### src/rtl/mini68k_prefetch.sv
`default_nettype none
// ============================================================================
// mini68k_prefetch
//   Sequential opcode prefetch queue with req/ack fetch bus and flush
//   redirect. Optional stat_fetch counter: MINI68K_PREFETCH_STATS_EN.
// Revision: 1.0
// ============================================================================
module mini68k_prefetch #(
    parameter int                ADDR_W   = 24,
    parameter int                DEPTH    = 2,
    parameter logic [ADDR_W-1:0] RESET_PC = '0
) (
    input  logic              clk,
    input  logic              rst,
    output logic              bus_req,
    output logic [ADDR_W-1:0] bus_addr,
    input  logic              bus_ack,
    input  logic [15:0]       bus_rdata,
    output logic [15:0]       ir,
    output logic [ADDR_W-1:0] ir_pc,
    output logic              ir_valid,
    input  logic              ir_ready,
    input  logic              flush,
`ifdef MINI68K_PREFETCH_STATS_EN
    input  logic [ADDR_W-1:0] flush_pc,
    output logic [31:0]       stat_fetch
`else
    input  logic [ADDR_W-1:0] flush_pc
`endif
);

    typedef enum logic [1:0] {
        S_IDLE    = 2'd0,
        S_REQ     = 2'd1,
        S_DISCARD = 2'd2
    } state_t;

    localparam int                 c_PTR_W   = $clog2(DEPTH);
    localparam int                 c_CNT_W   = c_PTR_W + 1;
    localparam logic [c_CNT_W-1:0] c_DEPTH   = c_CNT_W'(DEPTH);
    localparam logic [ADDR_W-1:0]  c_PC_MASK = ~ADDR_W'(1);

    state_t              r_state, w_state_next;
    logic [ADDR_W-1:0]   r_fpc, w_fpc_next, r_old_addr;
    logic [15:0]         r_mem_word [DEPTH];
    logic [ADDR_W-1:0]   r_mem_pc   [DEPTH];
    logic [c_PTR_W-1:0]  r_rd, r_wr, w_rd_next;
    logic [c_CNT_W-1:0]  r_cnt, w_cnt_left, w_cnt_next;
    logic [15:0]         r_ir;
    logic [ADDR_W-1:0]   r_ir_pc;
    logic                w_push, w_pop;

    // Flush overrides both queue ports for the cycle it is asserted.
    assign w_push     = bus_ack && (r_state == S_REQ) && !flush;
    assign w_pop      = (r_cnt != '0) && ir_ready && !flush;
    assign w_rd_next  = r_rd + c_PTR_W'(w_pop);
    assign w_cnt_left = r_cnt - c_CNT_W'(w_pop);
    assign w_cnt_next = w_cnt_left + c_CNT_W'(w_push);

    always_comb begin
        w_state_next = r_state;
        w_fpc_next   = r_fpc;
        if (flush) begin
            w_fpc_next = flush_pc & c_PC_MASK;
        end else if (w_push) begin
            w_fpc_next = r_fpc + ADDR_W'(2);
        end
        case (r_state)
            S_IDLE: begin
                if (flush || (w_cnt_next < c_DEPTH)) begin
                    w_state_next = S_REQ;
                end
            end
            S_REQ: begin
                if (bus_ack) begin
                    w_state_next = (flush || (w_cnt_next < c_DEPTH)) ? S_REQ : S_IDLE;
                end else if (flush) begin
                    w_state_next = S_DISCARD;
                end
            end
            S_DISCARD: begin
                if (bus_ack) begin
                    w_state_next = S_REQ;
                end
            end
            default: w_state_next = S_IDLE;
        endcase
    end

    always_ff @(posedge clk) begin
        if (rst) begin
            r_state    <= S_IDLE;
            r_fpc      <= RESET_PC & c_PC_MASK;
            r_old_addr <= RESET_PC & c_PC_MASK;
            r_rd       <= '0;
            r_wr       <= '0;
            r_cnt      <= '0;
            r_ir       <= '0;
            r_ir_pc    <= '0;
        end else begin
            r_state <= w_state_next;
            r_fpc   <= w_fpc_next;
            // Remembers the in-flight address so DISCARD can keep it on the bus.
            if (r_state == S_REQ) begin
                r_old_addr <= r_fpc;
            end
            if (flush) begin
                r_rd  <= '0;
                r_wr  <= '0;
                r_cnt <= '0;
            end else begin
                r_cnt <= w_cnt_next;
                r_rd  <= w_rd_next;
                if (w_push) begin
                    r_wr <= r_wr + c_PTR_W'(1);
                end
                // Head register tracks the next head; left untouched when empty.
                if (w_cnt_next != '0) begin
                    if (w_cnt_left == '0) begin
                        r_ir    <= bus_rdata;
                        r_ir_pc <= r_fpc;
                    end else begin
                        r_ir    <= r_mem_word[w_rd_next];
                        r_ir_pc <= r_mem_pc[w_rd_next];
                    end
                end
            end
        end
    end

    always_ff @(posedge clk) begin
        if (w_push) begin
            r_mem_word[r_wr] <= bus_rdata;
            r_mem_pc[r_wr]   <= r_fpc;
        end
    end

    assign bus_req  = (r_state != S_IDLE);
    assign bus_addr = (r_state == S_DISCARD) ? r_old_addr : r_fpc;
    assign ir       = r_ir;
    assign ir_pc    = r_ir_pc;
    assign ir_valid = (r_cnt != '0);

`ifdef MINI68K_PREFETCH_STATS_EN
    logic [31:0] r_stat;

    always_ff @(posedge clk) begin
        if (rst) begin
            r_stat <= '0;
        end else if (bus_ack && (r_state != S_IDLE)) begin
            r_stat <= r_stat + 32'd1;
        end
    end

    assign stat_fetch = r_stat;
`endif

endmodule
`default_nettype wire

### config.mk
export PLATFORM = ihp-sg13g2
export DESIGN_NAME = mini68k_prefetch
export DESIGN_NICKNAME = d
export VERILOG_FILES = /design/src/rtl/mini68k_prefetch.sv
export SDC_FILE = /design/constraint.sdc
export NUM_CORES = 1
export LEC_CHECK = 0
export ABC_CLOCK_PERIOD_IN_PS = 1500
export BUFFER_PORTS_ARGS = -buffer_cell sg13g2_buf_2
export CAP_MARGIN = 15
export CORE_MARGIN = 22
export CORE_UTILIZATION = 58
export DETAILED_ROUTE_END_ITERATION = 7
export GPL_TIMING_DRIVEN = 0
export PLACE_DENSITY = 0.8
export SLEW_MARGIN = 20
export SYNTH_ARGS = -nofsm -noshare
export SYNTH_HDL_FRONTEND = slang
export SYNTH_SLANG_ARGS = --single-unit
### constraint.sdc
create_clock -name clk -period 1.5 [get_ports clk]
set_input_delay 0.225 -clock clk [delete_from_list [all_inputs] [get_ports clk]]
set_output_delay 0.225 -clock clk [all_outputs]
set_load 0.03 [all_outputs]
* Word-level counts from Yosys, hierarchy flattened *
Memories as Yosys holds them, arrays and structs flattened.
Cells that the tools add are included.

word-level totals
  register bits after elaboration = 94
  bits in writable memories = 80
  output and inout bits = 66
  logic and storage cells = 51
  memories kept = 2

cells by class
  add/sub/neg operators = 5
  order comparisons = 1
  equal/unequal tests = 5
  mux-type cells = 13
  bitwise operators = 1
  reduce and logical (&&, ||, !) cells = 15

memories
  name        depth  bits a word  read ports  clocked after Yosys merged registers in  wr ports  line  text
  r_mem_pc    2      24           1           0                                        1         46    logic [ADDR_W-1:0] r_mem_pc [DEPTH];
  r_mem_word  2      16           1           0                                        1         45    logic [15:0] r_mem_word [DEPTH];

operators by type and width
  cell                   number
  $mux 24                4
  $add 24x2->24 const B  1
  $mux 16                1
  $mux 2                 4
  $reduce_bool 2->1      4
  $pmux 2 s3             1
  $logic_and 1x1->1      4
  $logic_not 2->1        2
  $ne 2x2->1 const B     2
  $mux 1                 3
  $ne 3x3->1 const B     1
  $reduce_and 3->1       1
  $add 2x1->2            1
  $eq 2x1->1 const B     1
  $eq 2x2->1 const B     1
  $lt 2x2->1 const B     1
  $reduce_and 2->1       1
  $reduce_or 2->1        1
  $sub 2x1->2            1
  $add 1x1->1            1
  $add 1x1->1 const B    1
  $logic_not 1->1        1
  $logic_or 1x1->1       1
  $not 1->1              1

* Longest topological paths before layout *
Gate-level depths: netlist (run 1).

  depth in word-level cells = 10
  mapped depth = 9
  gate-level depth less buffers = 6

* Worst setup path before layout (run 1) *
Ideal clock, no wire load.

  path type = input-to-reg
  start point = input bus_ack
  end point = register r_fpc[22]
  setup time = 0.129 ns
  data arrival time = 1.210 ns
  data required time = 1.371 ns
  slack = 0.161 ns
  stages on the path = 7
  path buffers = 2
  path through = buf_8 -> nand4_1 -> or4_1 -> buf_1 -> nor4_1 -> mux2_1 -> nor3_1

between the ends
  longest elaborated chain between the ends = 3

RTL lines
  element                             line  text
  start, declared                     17    input logic bus_ack,
  $logic_and 1x1->1 (2 in series)     54    assign w_push = bus_ack && (r_state == S_REQ) && !flush;
  $reduce_bool 2->1 (no source line)  --
  end signal, assigned                93    r_fpc <= RESET_PC & c_PC_MASK;
  end signal, assigned                102   r_fpc <= w_fpc_next;
  end, declared                       44    logic [ADDR_W-1:0] r_fpc, w_fpc_next, r_old_addr;

No other way between the ends.
A chain may end at the register's enable or synchronous reset.

* Worst setup path after layout (run 1) *
  start point = register r_fpc[10]
  end point = register r_fpc[21]

between the ends
  longest elaborated chain between the ends = 3

RTL lines
  element        line  text
  $add 24x2->24  66    w_fpc_next = r_fpc + ADDR_W'(2);
  $mux 24        65    end else if (w_push) begin
  $mux 24        63    if (flush) begin

No other way between the ends. The select of a mux whose other input is x is not followed.

==> impl_metrics.json, run 1 <==
{
  "design.final.nets": 1298,
  "status": "complete, but fails checks",
  "insertion_delay_ps": 380,
  "worst_ep_arrival_time_ps": 1710,
  "violations": "fanout limit",
  "drv_fanout": 1,
  "final_cell_area_um2": 21100,
  "worstSetupEndpointType": "flop",
  "numPlacedInstances": 1191,
  "dr_wl_metal4_um": 2610,
  "clk_transition_reported_paths_ps": 30,
  "max_freq_ghz": 0.681,
  "die_area_um2": 43900,
  "tritoncts_clock_tree": "done",
  "synth_cell_area_um2": 15900,
  "fp.dieH_um": 210,
  "power_density_nw_per_um2": 593,
  "crit_path_required_time_ps": 1740,
  "critical_path.top_delay_family": "simple AND/OR/NAND/NOR gates",
  "clock_skew_ps": 14.2,
  "timing.critical_path.from_type": "flop",
  "yosys_warnings": 1,
  "hold_path_class": "in2reg",
  "path_cells": "buf_2 -> buf_4 -> and3_1 -> buf_4 -> nand3_1 -> buf_4 -> nor4_2 -> mux2_1 -> nor3_1",
  "max-vdd-ir-drop_mv": 9.27,
  "port_buffers": 107,
  "pin_count_of_the_biggest_net_entering_global_routing": 17,
  "drt_pre_antenna_iters": 4,
  "floorplan.tapcells": 0,
  "path_common_cell": "sg13g2_buf_4",
  "synthesis.area_per_instance_um2": 19.1,
  "detailed_route_vias_per_instance": 6.19,
  "worstSetupPathType": "reg2reg",
  "ys_seq_elements": 169,
  "placement_rows": 43,
  "routed_wirelength_um": 37400,
  "fraction_of_layout_instances_using_a_drive_strength_above_1_pct": 23.0,
  "power.leakage_nw": 532,
  "slowest_delay_ps": 210,
  "synth-seq-area-share_pct": 52.0,
  "chipWidth_um": 210,
  "rrSetupSlack_ps": 30,
  "routedWlPerCell_um": 29.7,
  "final-setup-viol-count": 0,
  "core_region_area_um2": 26800,
  "grt_pass1_vias": 7742,
  "setup_tns_ps": 0,
  "non_filler_cells_final": 1260,
  "grt_setup_unrepaired": "yes",
  "hold_viol": 0,
  "drt_iter0_drc": 597,
  "dpl-instance-area_um2": 18700,
  "final_max_slew_viol_count": 0,
  "all_layer_global_routing_usage_pct": 11.0,
  "cts-htree-levels": 5,
  "post-dp-hpwl_um": 27600,
  "period_minus_slack_ps": 1470,
  "routabilityCongestion": 0.523,
  "cell_with_the_biggest_individual_delay_on_the_critical_path": "sg13g2_mux2_1",
  "antenna_cells_inserted": 0,
  "worst-path-buf-inv": 4,
  "worst-slew-pin-transition_ps": 289,
  "numCtsBuffers": 49,
  "drt_drc_violations_left": 0,
  "worst-path-max-fanout": 8,
  "ctsHoldBuffers": 0,
  "detail_route.wirelength.metal2_um": 18900,
  "cts_sinks": 169,
  "design.portCount": 111,
  "max-cap-violations": 0,
  "period_share_pct": 97.9,
  "start_util_pct": 59.3,
  "first_pass_grt_wire_length_um": 55800,
  "synth_cell_types": 36,
  "number_of_antenna_violations_at_the_first_check_in_global_routing": 0,
  "post_synth_inst_count": 834,
  "clk_root_buffer_cell": "sg13g2_buf_8",
  "max-clock-path-buffers": 3,
  "drtAntennaViolNets": 0,
  "relSlewSlack_pct": 88.5,
  "grt_overflow": 0,
  "detailroute.via_count": 7801,
  "wire_length_on_metal3_um": 15900,
  "syn_to_final_growth_pct": 32.4
}
==> placed cells by master, fill, tap and decap left out, types with 7 or more instances in the layout <==
master	instances
sg13g2_a21oi_1	37
sg13g2_nor2_1	66
sg13g2_nor4_1	62
sg13g2_nor4_2	25
sg13g2_nand3_1	14
sg13g2_nor3_1	15
sg13g2_buf_1	110
sg13g2_nor3_2	7
sg13g2_buf_2	138
sg13g2_xnor2_1	9
sg13g2_a21o_1	40
sg13g2_o21ai_1	9
sg13g2_buf_4	31
sg13g2_nor2b_1	9
sg13g2_buf_16	21
sg13g2_tiehi	169
sg13g2_nand4_1	8
sg13g2_a221oi_1	42
sg13g2_mux2_1	103
sg13g2_inv_1	20
sg13g2_dfrbpq_1	167
sg13g2_nand2_1	64
sg13g2_buf_8	56
==> worst register-to-register path: cells and delay by family, from the launching register on <==
family / cells / stage delay, ps
muxes: 1 / 210
buffers and inverters: 4 / 460
and+or+nand+nor: 4 / 500
DFF: 1 / 170
==> routing by layer <==
| metal | vias to the layer above | global-route usage [%] | share of wire (%) |
|---|---|---|---|
| Metal1 | 3830 | - | - |
| Metal2 | 3606 | 28.1 | 51 |
| Metal3 | 363 | 16.6 | 42 |
| Metal4 | 2 | 0.903 | 7.0 |
| Metal5 | - | 0 | 0.0027 |
==> through the flow <==
stage	power, mW	hold slack [ps]	setup slack (ps)	utilization, %
2_1_floorplan	7.44	278	161	-
3_3_place_gp	7.69	287	-197	67.5
3_5_place_dp	7.77	292	-545	69.7
4_1_cts	12.4	6.84	0.00455	76.8
5_1_grt	12.8	16.3	-40.0	78.5
6_report	12.5	24.3	30.8	78.5
==> where the power goes <==
group | internal, mW | total, mW | switching [mW]
clock network | 3.18 | 4.68 | 1.50
logic | 0.485 | 1.01 | 0.528
registers | 6.65 | 6.80 | 0.148
total | 10.3 | 12.5 | 2.17
==> timing repair <==
item	CTS	global route
resized for setup	70	61
setup buffers	8	7
cloned	0	0
pin swaps	6	8
endpoints found under the setup margin	94	93
==> sequential cells by signal, indices dropped and copies added (netlist names) <==
signal / flops
r_wr: 1
r_old_addr: 23
r_rd: 1
r_mem_pc: 46
r_cnt: 2
r_mem_word: 32
ir: 16
ir_pc: 23
r_state: 2
r_fpc: 23
==> Yosys cell counts <==
cell type / n / share of area [%]
sg13g2_nor4_1: 86 / 5.9
sg13g2_or3_1: 1 / 0.080
sg13g2_nand3_1: 14 / 0.80
sg13g2_a221oi_1: 42 / 3.8
sg13g2_xor2_1: 3 / 0.27
sg13g2_mux2_2: 3 / 0.38
sg13g2_or4_1: 1 / 0.091
sg13g2_a22oi_1: 1 / 0.068
sg13g2_buf_2: 21 / 1.2
sg13g2_xnor2_1: 9 / 0.82
sg13g2_o21ai_1: 9 / 0.51
sg13g2_and2_1: 6 / 0.34
sg13g2_inv_1: 12 / 0.41
sg13g2_nand4_1: 8 / 0.55
sg13g2_buf_4: 4 / 0.36
sg13g2_nor2b_1: 11 / 0.63
sg13g2_tielo: 1 / 0.046
sg13g2_nor4_2: 1 / 0.14
sg13g2_nand2b_1: 4 / 0.23
sg13g2_nand3b_1: 1 / 0.080
sg13g2_nor2_1: 68 / 3.1
sg13g2_buf_16: 3 / 0.86
sg13g2_and3_1: 4 / 0.32
sg13g2_a21o_1: 40 / 3.2
sg13g2_nand2_1: 64 / 2.9
sg13g2_a21oi_1: 38 / 2.2
sg13g2_dfrbpq_1: 169 / 52
sg13g2_and3_2: 1 / 0.080
sg13g2_or2_1: 1 / 0.057
sg13g2_and4_1: 2 / 0.18
sg13g2_mux2_1: 103 / 12
sg13g2_nor3_1: 17 / 0.97
sg13g2_buf_8: 14 / 2.1
sg13g2_buf_1: 66 / 3.0
sg13g2_nor3_2: 5 / 0.51
sg13g2_tiehi: 1 / 0.046
==> path summary, 6_finish.rpt <==
kind                               startpoint            end  depth (start not counted)
worst max-delay path                r_fpc[10]      r_fpc[21]                          9
worst max register to register      r_fpc[10]      r_fpc[21]                          9
worst min register to register  r_old_addr[7]  r_old_addr[7]                          2
worst min-delay path              flush_pc[6]       r_fpc[6]                          3
==> layout make-up <==
cell class / count / area, um2
tie cells: 171 / 1240
fillers: 1023 / 5770
clock buffers: 49 / 1500
repair buffers: 203 / 2030
plain buffers: 104 / 1240
clock inverters: 9 / 49.0
flip-flops and latches: 169 / 8280
multi-input cells: 543 / 6650
inverters: 12 / 67.1
==> kinds of logic (layout without fill, tap and decap cells) <==
kind of cell	count (synthesis)	in the layout	share of synthesized area [%]
DFF	169	169	52.0
other	2	171	0.0912
AOI/OAI and AO/OA	130	130	9.77
xor gates and xnor gates	12	12	1.09
and+or+nand+nor	295	295	17.0
buffers and inverters	120	377	7.92
muxes	106	106	12.1
Power figures use the tool's default switching activity.
==> run 2, diff against run 1 <==
--- a/config.mk
+++ b/config.mk
@@ -12,7 +12,9 @@
 export CORE_UTILIZATION = 58
 export DETAILED_ROUTE_END_ITERATION = 7
 export GPL_TIMING_DRIVEN = 0
+export HOLD_SLACK_MARGIN = 0.05
 export PLACE_DENSITY = 0.8
+export SETUP_SLACK_MARGIN = 0.05
 export SLEW_MARGIN = 20
 export SYNTH_ARGS = -nofsm -noshare
 export SYNTH_HDL_FRONTEND = slang
==> run 2 against run 1 <==
Against the previous run: the flow still finishes with violations (fanout limit); critical path depth decreased by 1; non-clock buffer count increased by 52; cell area increased by 5.1%; die area unchanged; critical endpoint is now r_mem_word[0][10]; largest power group unchanged; highest routed layer unchanged.
==> impl_metrics.json, run 2 (synthesis results as in run 1) <==
{
  "start_util_pct": 59.3,
  "clk_transition_reported_paths_ps": 30,
  "power.leakage_nw": 500,
  "drt_pre_antenna_iters": 5,
  "first_pass_grt_wire_length_um": 57800,
  "max_freq_ghz": 0.694,
  "drt_iter0_drc": 721,
  "detailroute.via_count": 8110,
  "registers.top_by_ff_count": "r_mem_pc",
  "final_max_slew_viol_count": 0,
  "clk_root_buffer_cell": "sg13g2_buf_8",
  "drv_fanout": 1,
  "routed_wirelength_um": 39500,
  "max-vdd-ir-drop_mv": 7.06,
  "grt_pass1_vias": 7960,
  "fraction_of_layout_instances_using_a_drive_strength_above_1_pct": 23.5,
  "hold_viol": 0,
  "design.final.nets": 1350,
  "worst-slew-pin-transition_ps": 308,
  "routedWlPerCell_um": 30.1,
  "non_filler_cells_final": 1312,
  "minimum_hold_slack_ps": 81.9,
  "max-cap-violations": 0,
  "antenna_cells_inserted": 0,
  "numPlacedInstances": 1191,
  "pin_count_of_the_biggest_net_entering_global_routing": 17,
  "hold_path_class": "in2reg",
  "largest_registers": "r_mem_pc x46, r_mem_word x32",
  "mostFrequentLayoutCell": "sg13g2_tiehi",
  "worstSetupEndpointType": "flop",
  "timing.critical_path.from_type": "flop",
  "all_layer_global_routing_usage_pct": 11.4,
  "grt_overflow": 0,
  "design.portCount": 111,
  "fp.dieH_um": 210,
  "max-clock-path-buffers": 3,
  "worst_ep_arrival_time_ps": 1700,
  "syn_to_final_growth_pct": 39.2,
  "total_power_mw": 12.6,
  "relSlewSlack_pct": 87.7,
  "dpl-instance-area_um2": 18700,
  "cts_sinks": 169,
  "fillerInstances": 898,
  "crit_path_required_time_ps": 1760,
  "worst-path-max-fanout": 8,
  "grt_setup_unrepaired": "yes",
  "period_minus_slack_ps": 1440,
  "insertion_delay_ps": 380,
  "drtAntennaViolNets": 0,
  "violations": "fanout limit",
  "detailed_route_vias_per_instance": 6.18,
  "die_area_um2": 43900,
  "cts-htree-levels": 5,
  "placement_rows": 43,
  "port_buffers": 107,
  "drt_drc_violations_left": 0,
  "chipWidth_um": 210,
  "setup_tns_ps": 0,
  "clock_skew_ps": 15.8,
  "power_density_nw_per_um2": 571,
  "routabilityCongestion": 0.523,
  "floorplan.tapcells": 0,
  "most-common-layout-cells": "sg13g2_tiehi (169), sg13g2_dfrbpq_1 (166), sg13g2_buf_2 (135)",
  "largest_register_ff_count": 46,
  "post-dp-hpwl_um": 27600,
  "numCtsBuffers": 49,
  "number_of_antenna_violations_at_the_first_check_in_global_routing": 0,
  "status": "complete, but fails checks",
  "final_cell_area_um2": 22100,
  "period_share_pct": 96.0,
  "core_region_area_um2": 26800,
  "final-setup-viol-count": 0,
  "tritoncts_clock_tree": "done",
  "worstSetupPathType": "reg2reg"
}
run 2: changes by cell type in the layout (fill, tap and decap cells not counted), sizes merged:
cell         previous run  this run
dlygate4sd3             0        37
buf                   356       371
run 2: path summary, 6_finish.rpt:
kind,depth (start not counted),slack (ps),from,end
worst max-delay path,8,60,r_state[1],r_mem_word[0][10]
worst min-delay path,3,80,bus_ack,r_state[1]
worst max register to register,8,60,r_state[1],r_mem_word[0][10]
worst min register to register,2,300,r_old_addr[7],r_old_addr[7]
run 2: report_power, final:
part,internal (mW),switching [mW]
Sequential,6.65,0.151
Combinational,0.572,0.561
Clock,3.18,1.52
Total,10.4,2.23
run 2: worst max-delay path, stage by stage, from the launching register on:
cell and delay, ps:
sg13g2_dfrbpq_2 200, sg13g2_nand3b_1 100, sg13g2_buf_2 120, sg13g2_nor3_2 110, sg13g2_buf_2 130, sg13g2_buf_2 160, sg13g2_buf_2 160, sg13g2_buf_4 160
sg13g2_mux2_1 180
run 2: repair_timing:
action	4_1_cts	5_1_grt
endpoints found under the setup margin	107	110
pin swaps	11	17
gates resized for setup	103	72
hold buffers	31	6
gates cloned	0	0
setup buffers	14	12
hold endpoints to repair	36	10
run 2: area by class of cell:
type | count | area [um2] | area share [%]
Multi-Input combinational cell | 543 | 6710 | 30.3
Tie cell | 171 | 1240 | 5.61
Clock inverter | 9 | 49.0 | 0.221
Sequential cell | 169 | 8280 | 37.4
Timing Repair Buffer | 251 | 2870 | 13.0
Buffer | 108 | 1400 | 6.34
Inverter | 12 | 74.4 | 0.336
Clock buffer | 49 | 1500 | 6.79
run 2: metrics by stage:
step | utilization (%) | worst slack (ps)
final | 82.5 | 59.3
after global routing | 82.5 | 9.07
after CTS | 79.8 | 23.1
after detailed placement | 69.7 | -545
after global placement | 67.5 | -197
after floorplan | - | 161
run 2: routing by layer:
layer / GRT usage, % / up-vias / routed length, um
Metal1: - / 3931 / -
Metal2: 29.6 / 3802 / 20500
Metal3: 16.8 / 371 / 16300
Metal4: 0.853 / 6 / 2650
Metal5: 0 / - / 18
==> run 3, diff against run 2 <==
--- a/config.mk
+++ b/config.mk
@@ -14,6 +14,7 @@
 export GPL_TIMING_DRIVEN = 0
 export HOLD_SLACK_MARGIN = 0.05
 export PLACE_DENSITY = 0.8
+export REMOVE_ABC_BUFFERS = 1
 export SETUP_SLACK_MARGIN = 0.05
 export SLEW_MARGIN = 20
 export SYNTH_ARGS = -nofsm -noshare
==> run 3 against run 2 <==
Against the previous run: the flow finishes with violations (fanout limit, setup timing); non-clock buffer count fell by 47; clock skew fell by 8.4 ps; combinational power down 7%; die area did not move; worst hold slack worse by 19 ps; critical path depth decreased by 1; cell area fell by 2.1%; maximum frequency fell by 6.9%; highest routed layer unchanged.
==> impl_metrics.json, run 3 (synthesis results as in run 1) <==
{
  "status": "complete, but fails checks",
  "violations": "fanout limit, setup timing",
  "fraction_of_layout_instances_using_a_drive_strength_above_1_pct": 25.5,
  "routed_wirelength_um": 41300,
  "clk_root_buffer_cell": "sg13g2_buf_8",
  "worstSetupEndpointType": "output pin",
  "cts_sinks": 169,
  "minimum_hold_slack_ps": 63.2,
  "pin_count_of_the_biggest_net_entering_global_routing": 17,
  "antenna_cells_inserted": 0,
  "cellInternalPower_mw": 10.4,
  "hold_viol": 0,
  "detailroute.via_count": 8085,
  "tritoncts_clock_tree": "done",
  "total_switching_power_mw": 2.22,
  "cts-htree-levels": 5,
  "path_cells": "buf_8 -> inv_8 -> nor2_2 -> buf_8 -> buf_8 -> mux2_2 -> buf_8",
  "cell_with_the_biggest_individual_delay_on_the_critical_path": "sg13g2_dfrbpq_2",
  "crit_path_required_time_ps": 1270,
  "all_layer_global_routing_usage_pct": 11.5,
  "power.leakage_nw": 513,
  "mostFrequentLayoutCell": "sg13g2_tiehi",
  "period_minus_slack_ps": 1550,
  "post-dp-hpwl_um": 27000,
  "worst-slew-pin-transition_ps": 281,
  "start_util_pct": 59.3,
  "slowest_delay_ps": 210,
  "max_freq_ghz": 0.646,
  "syn_to_final_growth_pct": 36.2,
  "path_common_cell": "sg13g2_buf_8",
  "max-clock-path-buffers": 3,
  "worst-path-max-fanout": 4,
  "routedWlPerCell_um": 32.6,
  "period_share_pct": 103,
  "final_max_slew_viol_count": 0,
  "gr-usage-metal3_pct": 18.2,
  "routabilityCongestion": 0.522,
  "p_seq_share_pct": 54.3,
  "fp.dieH_um": 210,
  "detailed_route_vias_per_instance": 6.39,
  "power_density_nw_per_um2": 580,
  "port_buffers": 107,
  "largest_register_ff_count": 46,
  "core_region_area_um2": 26800,
  "grt_most_used_layer": "Metal2",
  "drv_fanout": 1,
  "drt_drc_violations_left": 0,
  "drtAntennaViolNets": 0,
  "metal2_usage_pct": 28.3,
  "max-cap-violations": 0,
  "final-setup-viol-count": 24,
  "die_area_um2": 43900,
  "grt_overflow": 0,
  "most-common-layout-cells": "sg13g2_tiehi (169), sg13g2_dfrbpq_1 (164), sg13g2_buf_2 (136)",
  "total_power_mw": 12.6,
  "finish.utilization_pct": 80.7,
  "drt_iter0_drc": 611,
  "global_route.usage.metal4_pct": 0.823,
  "first_pass_grt_wire_length_um": 58100,
  "clk_transition_reported_paths_ps": 30,
  "clock_skew_ps": 7.38,
  "dp_slack_ps": -939,
  "insertion_delay_ps": 370,
  "clkPwrFrac_pct": 37.4,
  "number_of_antenna_violations_at_the_first_check_in_global_routing": 0,
  "max-vdd-ir-drop_mv": 7.12,
  "power_switching_share_pct": 17.7,
  "chipWidth_um": 210,
  "worstSetupPathType": "reg2out",
  "setup_tns_ps": -482,
  "registers.top_by_ff_count": "r_mem_pc",
  "grt_setup_unrepaired": "yes",
  "placement_rows": 43,
  "hold_path_class": "in2reg",
  "drt_pre_antenna_iters": 5,
  "numCtsBuffers": 49,
  "largest_registers": "r_mem_pc x46, r_mem_word x32",
  "relSlewSlack_pct": 88.8,
  "grt_pass1_vias": 7968,
  "design.portCount": 111,
  "design.final.nets": 1303,
  "combPwrFrac_pct": 8.3,
  "final_critical_path_setup_slack_ps": -47.3,
  "worst_ep_arrival_time_ps": 1320,
  "floorplan.tapcells": 0,
  "timing.critical_path.from_type": "flop"
}
## run 3: cell types whose count changed in the layout (fill, tap and decap cells not counted), sizes merged
cell and delta:
dlygate4sd3 -7, buf -40
## run 3: timing repair
action | 4_1_cts | 5_1_grt
pin swaps | 10 | 37
setup endpoints to repair | 150 | 128
gates resized for setup | 145 | 105
hold buffers | 23 | 7
hold endpoints to repair | 23 | 8
setup buffers | 31 | 18
## run 3: metrics by stage
step                      area [um2]  instances
after global routing           21700       1265
after CTS                      20600       1243
final                          21700       1265
after global placement         16900       1002
after floorplan                15900        895
after detailed placement       17900       1134
## run 3: area by class of cell
| type | count | area (um2) |
|---|---|---|
| Clock inverter | 9 | 49.0 |
| Timing Repair Buffer | 312 | 3700 |
| Multi-Input combinational cell | 543 | 6810 |
| Tie cell | 171 | 1240 |
| Fill cell | 950 | 5170 |
| Sequential cell | 169 | 8290 |
| Inverter | 12 | 79.8 |
| Clock buffer | 49 | 1500 |
## run 3: path summary, 6_finish.rpt
kind                                startpoint        endpoint  slack [ps]  depth (start not counted)
worst min-delay path                     flush        r_fpc[9]          60                          2
worst max register to register      r_state[1]            r_wr         -30                         15
worst min register to register  r_old_addr[21]  r_old_addr[21]         300                          2
worst max-delay path                r_state[1]    bus_addr[23]         -50                          7
## run 3: critical path: cells and delay by family (launching register included)
family / cells / cell delay [ps]
AND/OR/NAND/NOR: 1 / 120
flip-flops: 1 / 210
multiplexers: 1 / 200
buffers and inverters: 5 / 410
## run 3: per-layer routing
| layer | wire length [um] | part of all wire (%) |
|---|---|---|
| Metal4 | 3230 | 7.8 |
| Metal2 | 20200 | 49 |
| Metal5 | 43 | 0.10 |
| Metal3 | 17800 | 43 |
## run 3: power groups by stage
| stage | clock network (mW) | registers [mW] | logic [mW] |
|---|---|---|---|
| floorplan | 0 | 6.84 | 0.497 |
| global placement | 0 | 6.86 | 0.745 |
| detailed placement | 0 | 6.86 | 0.816 |
| CTS | 4.69 | 6.81 | 0.927 |
| global route | 4.91 | 6.85 | 1.12 |
| finish | 4.70 | 6.83 | 1.05 |
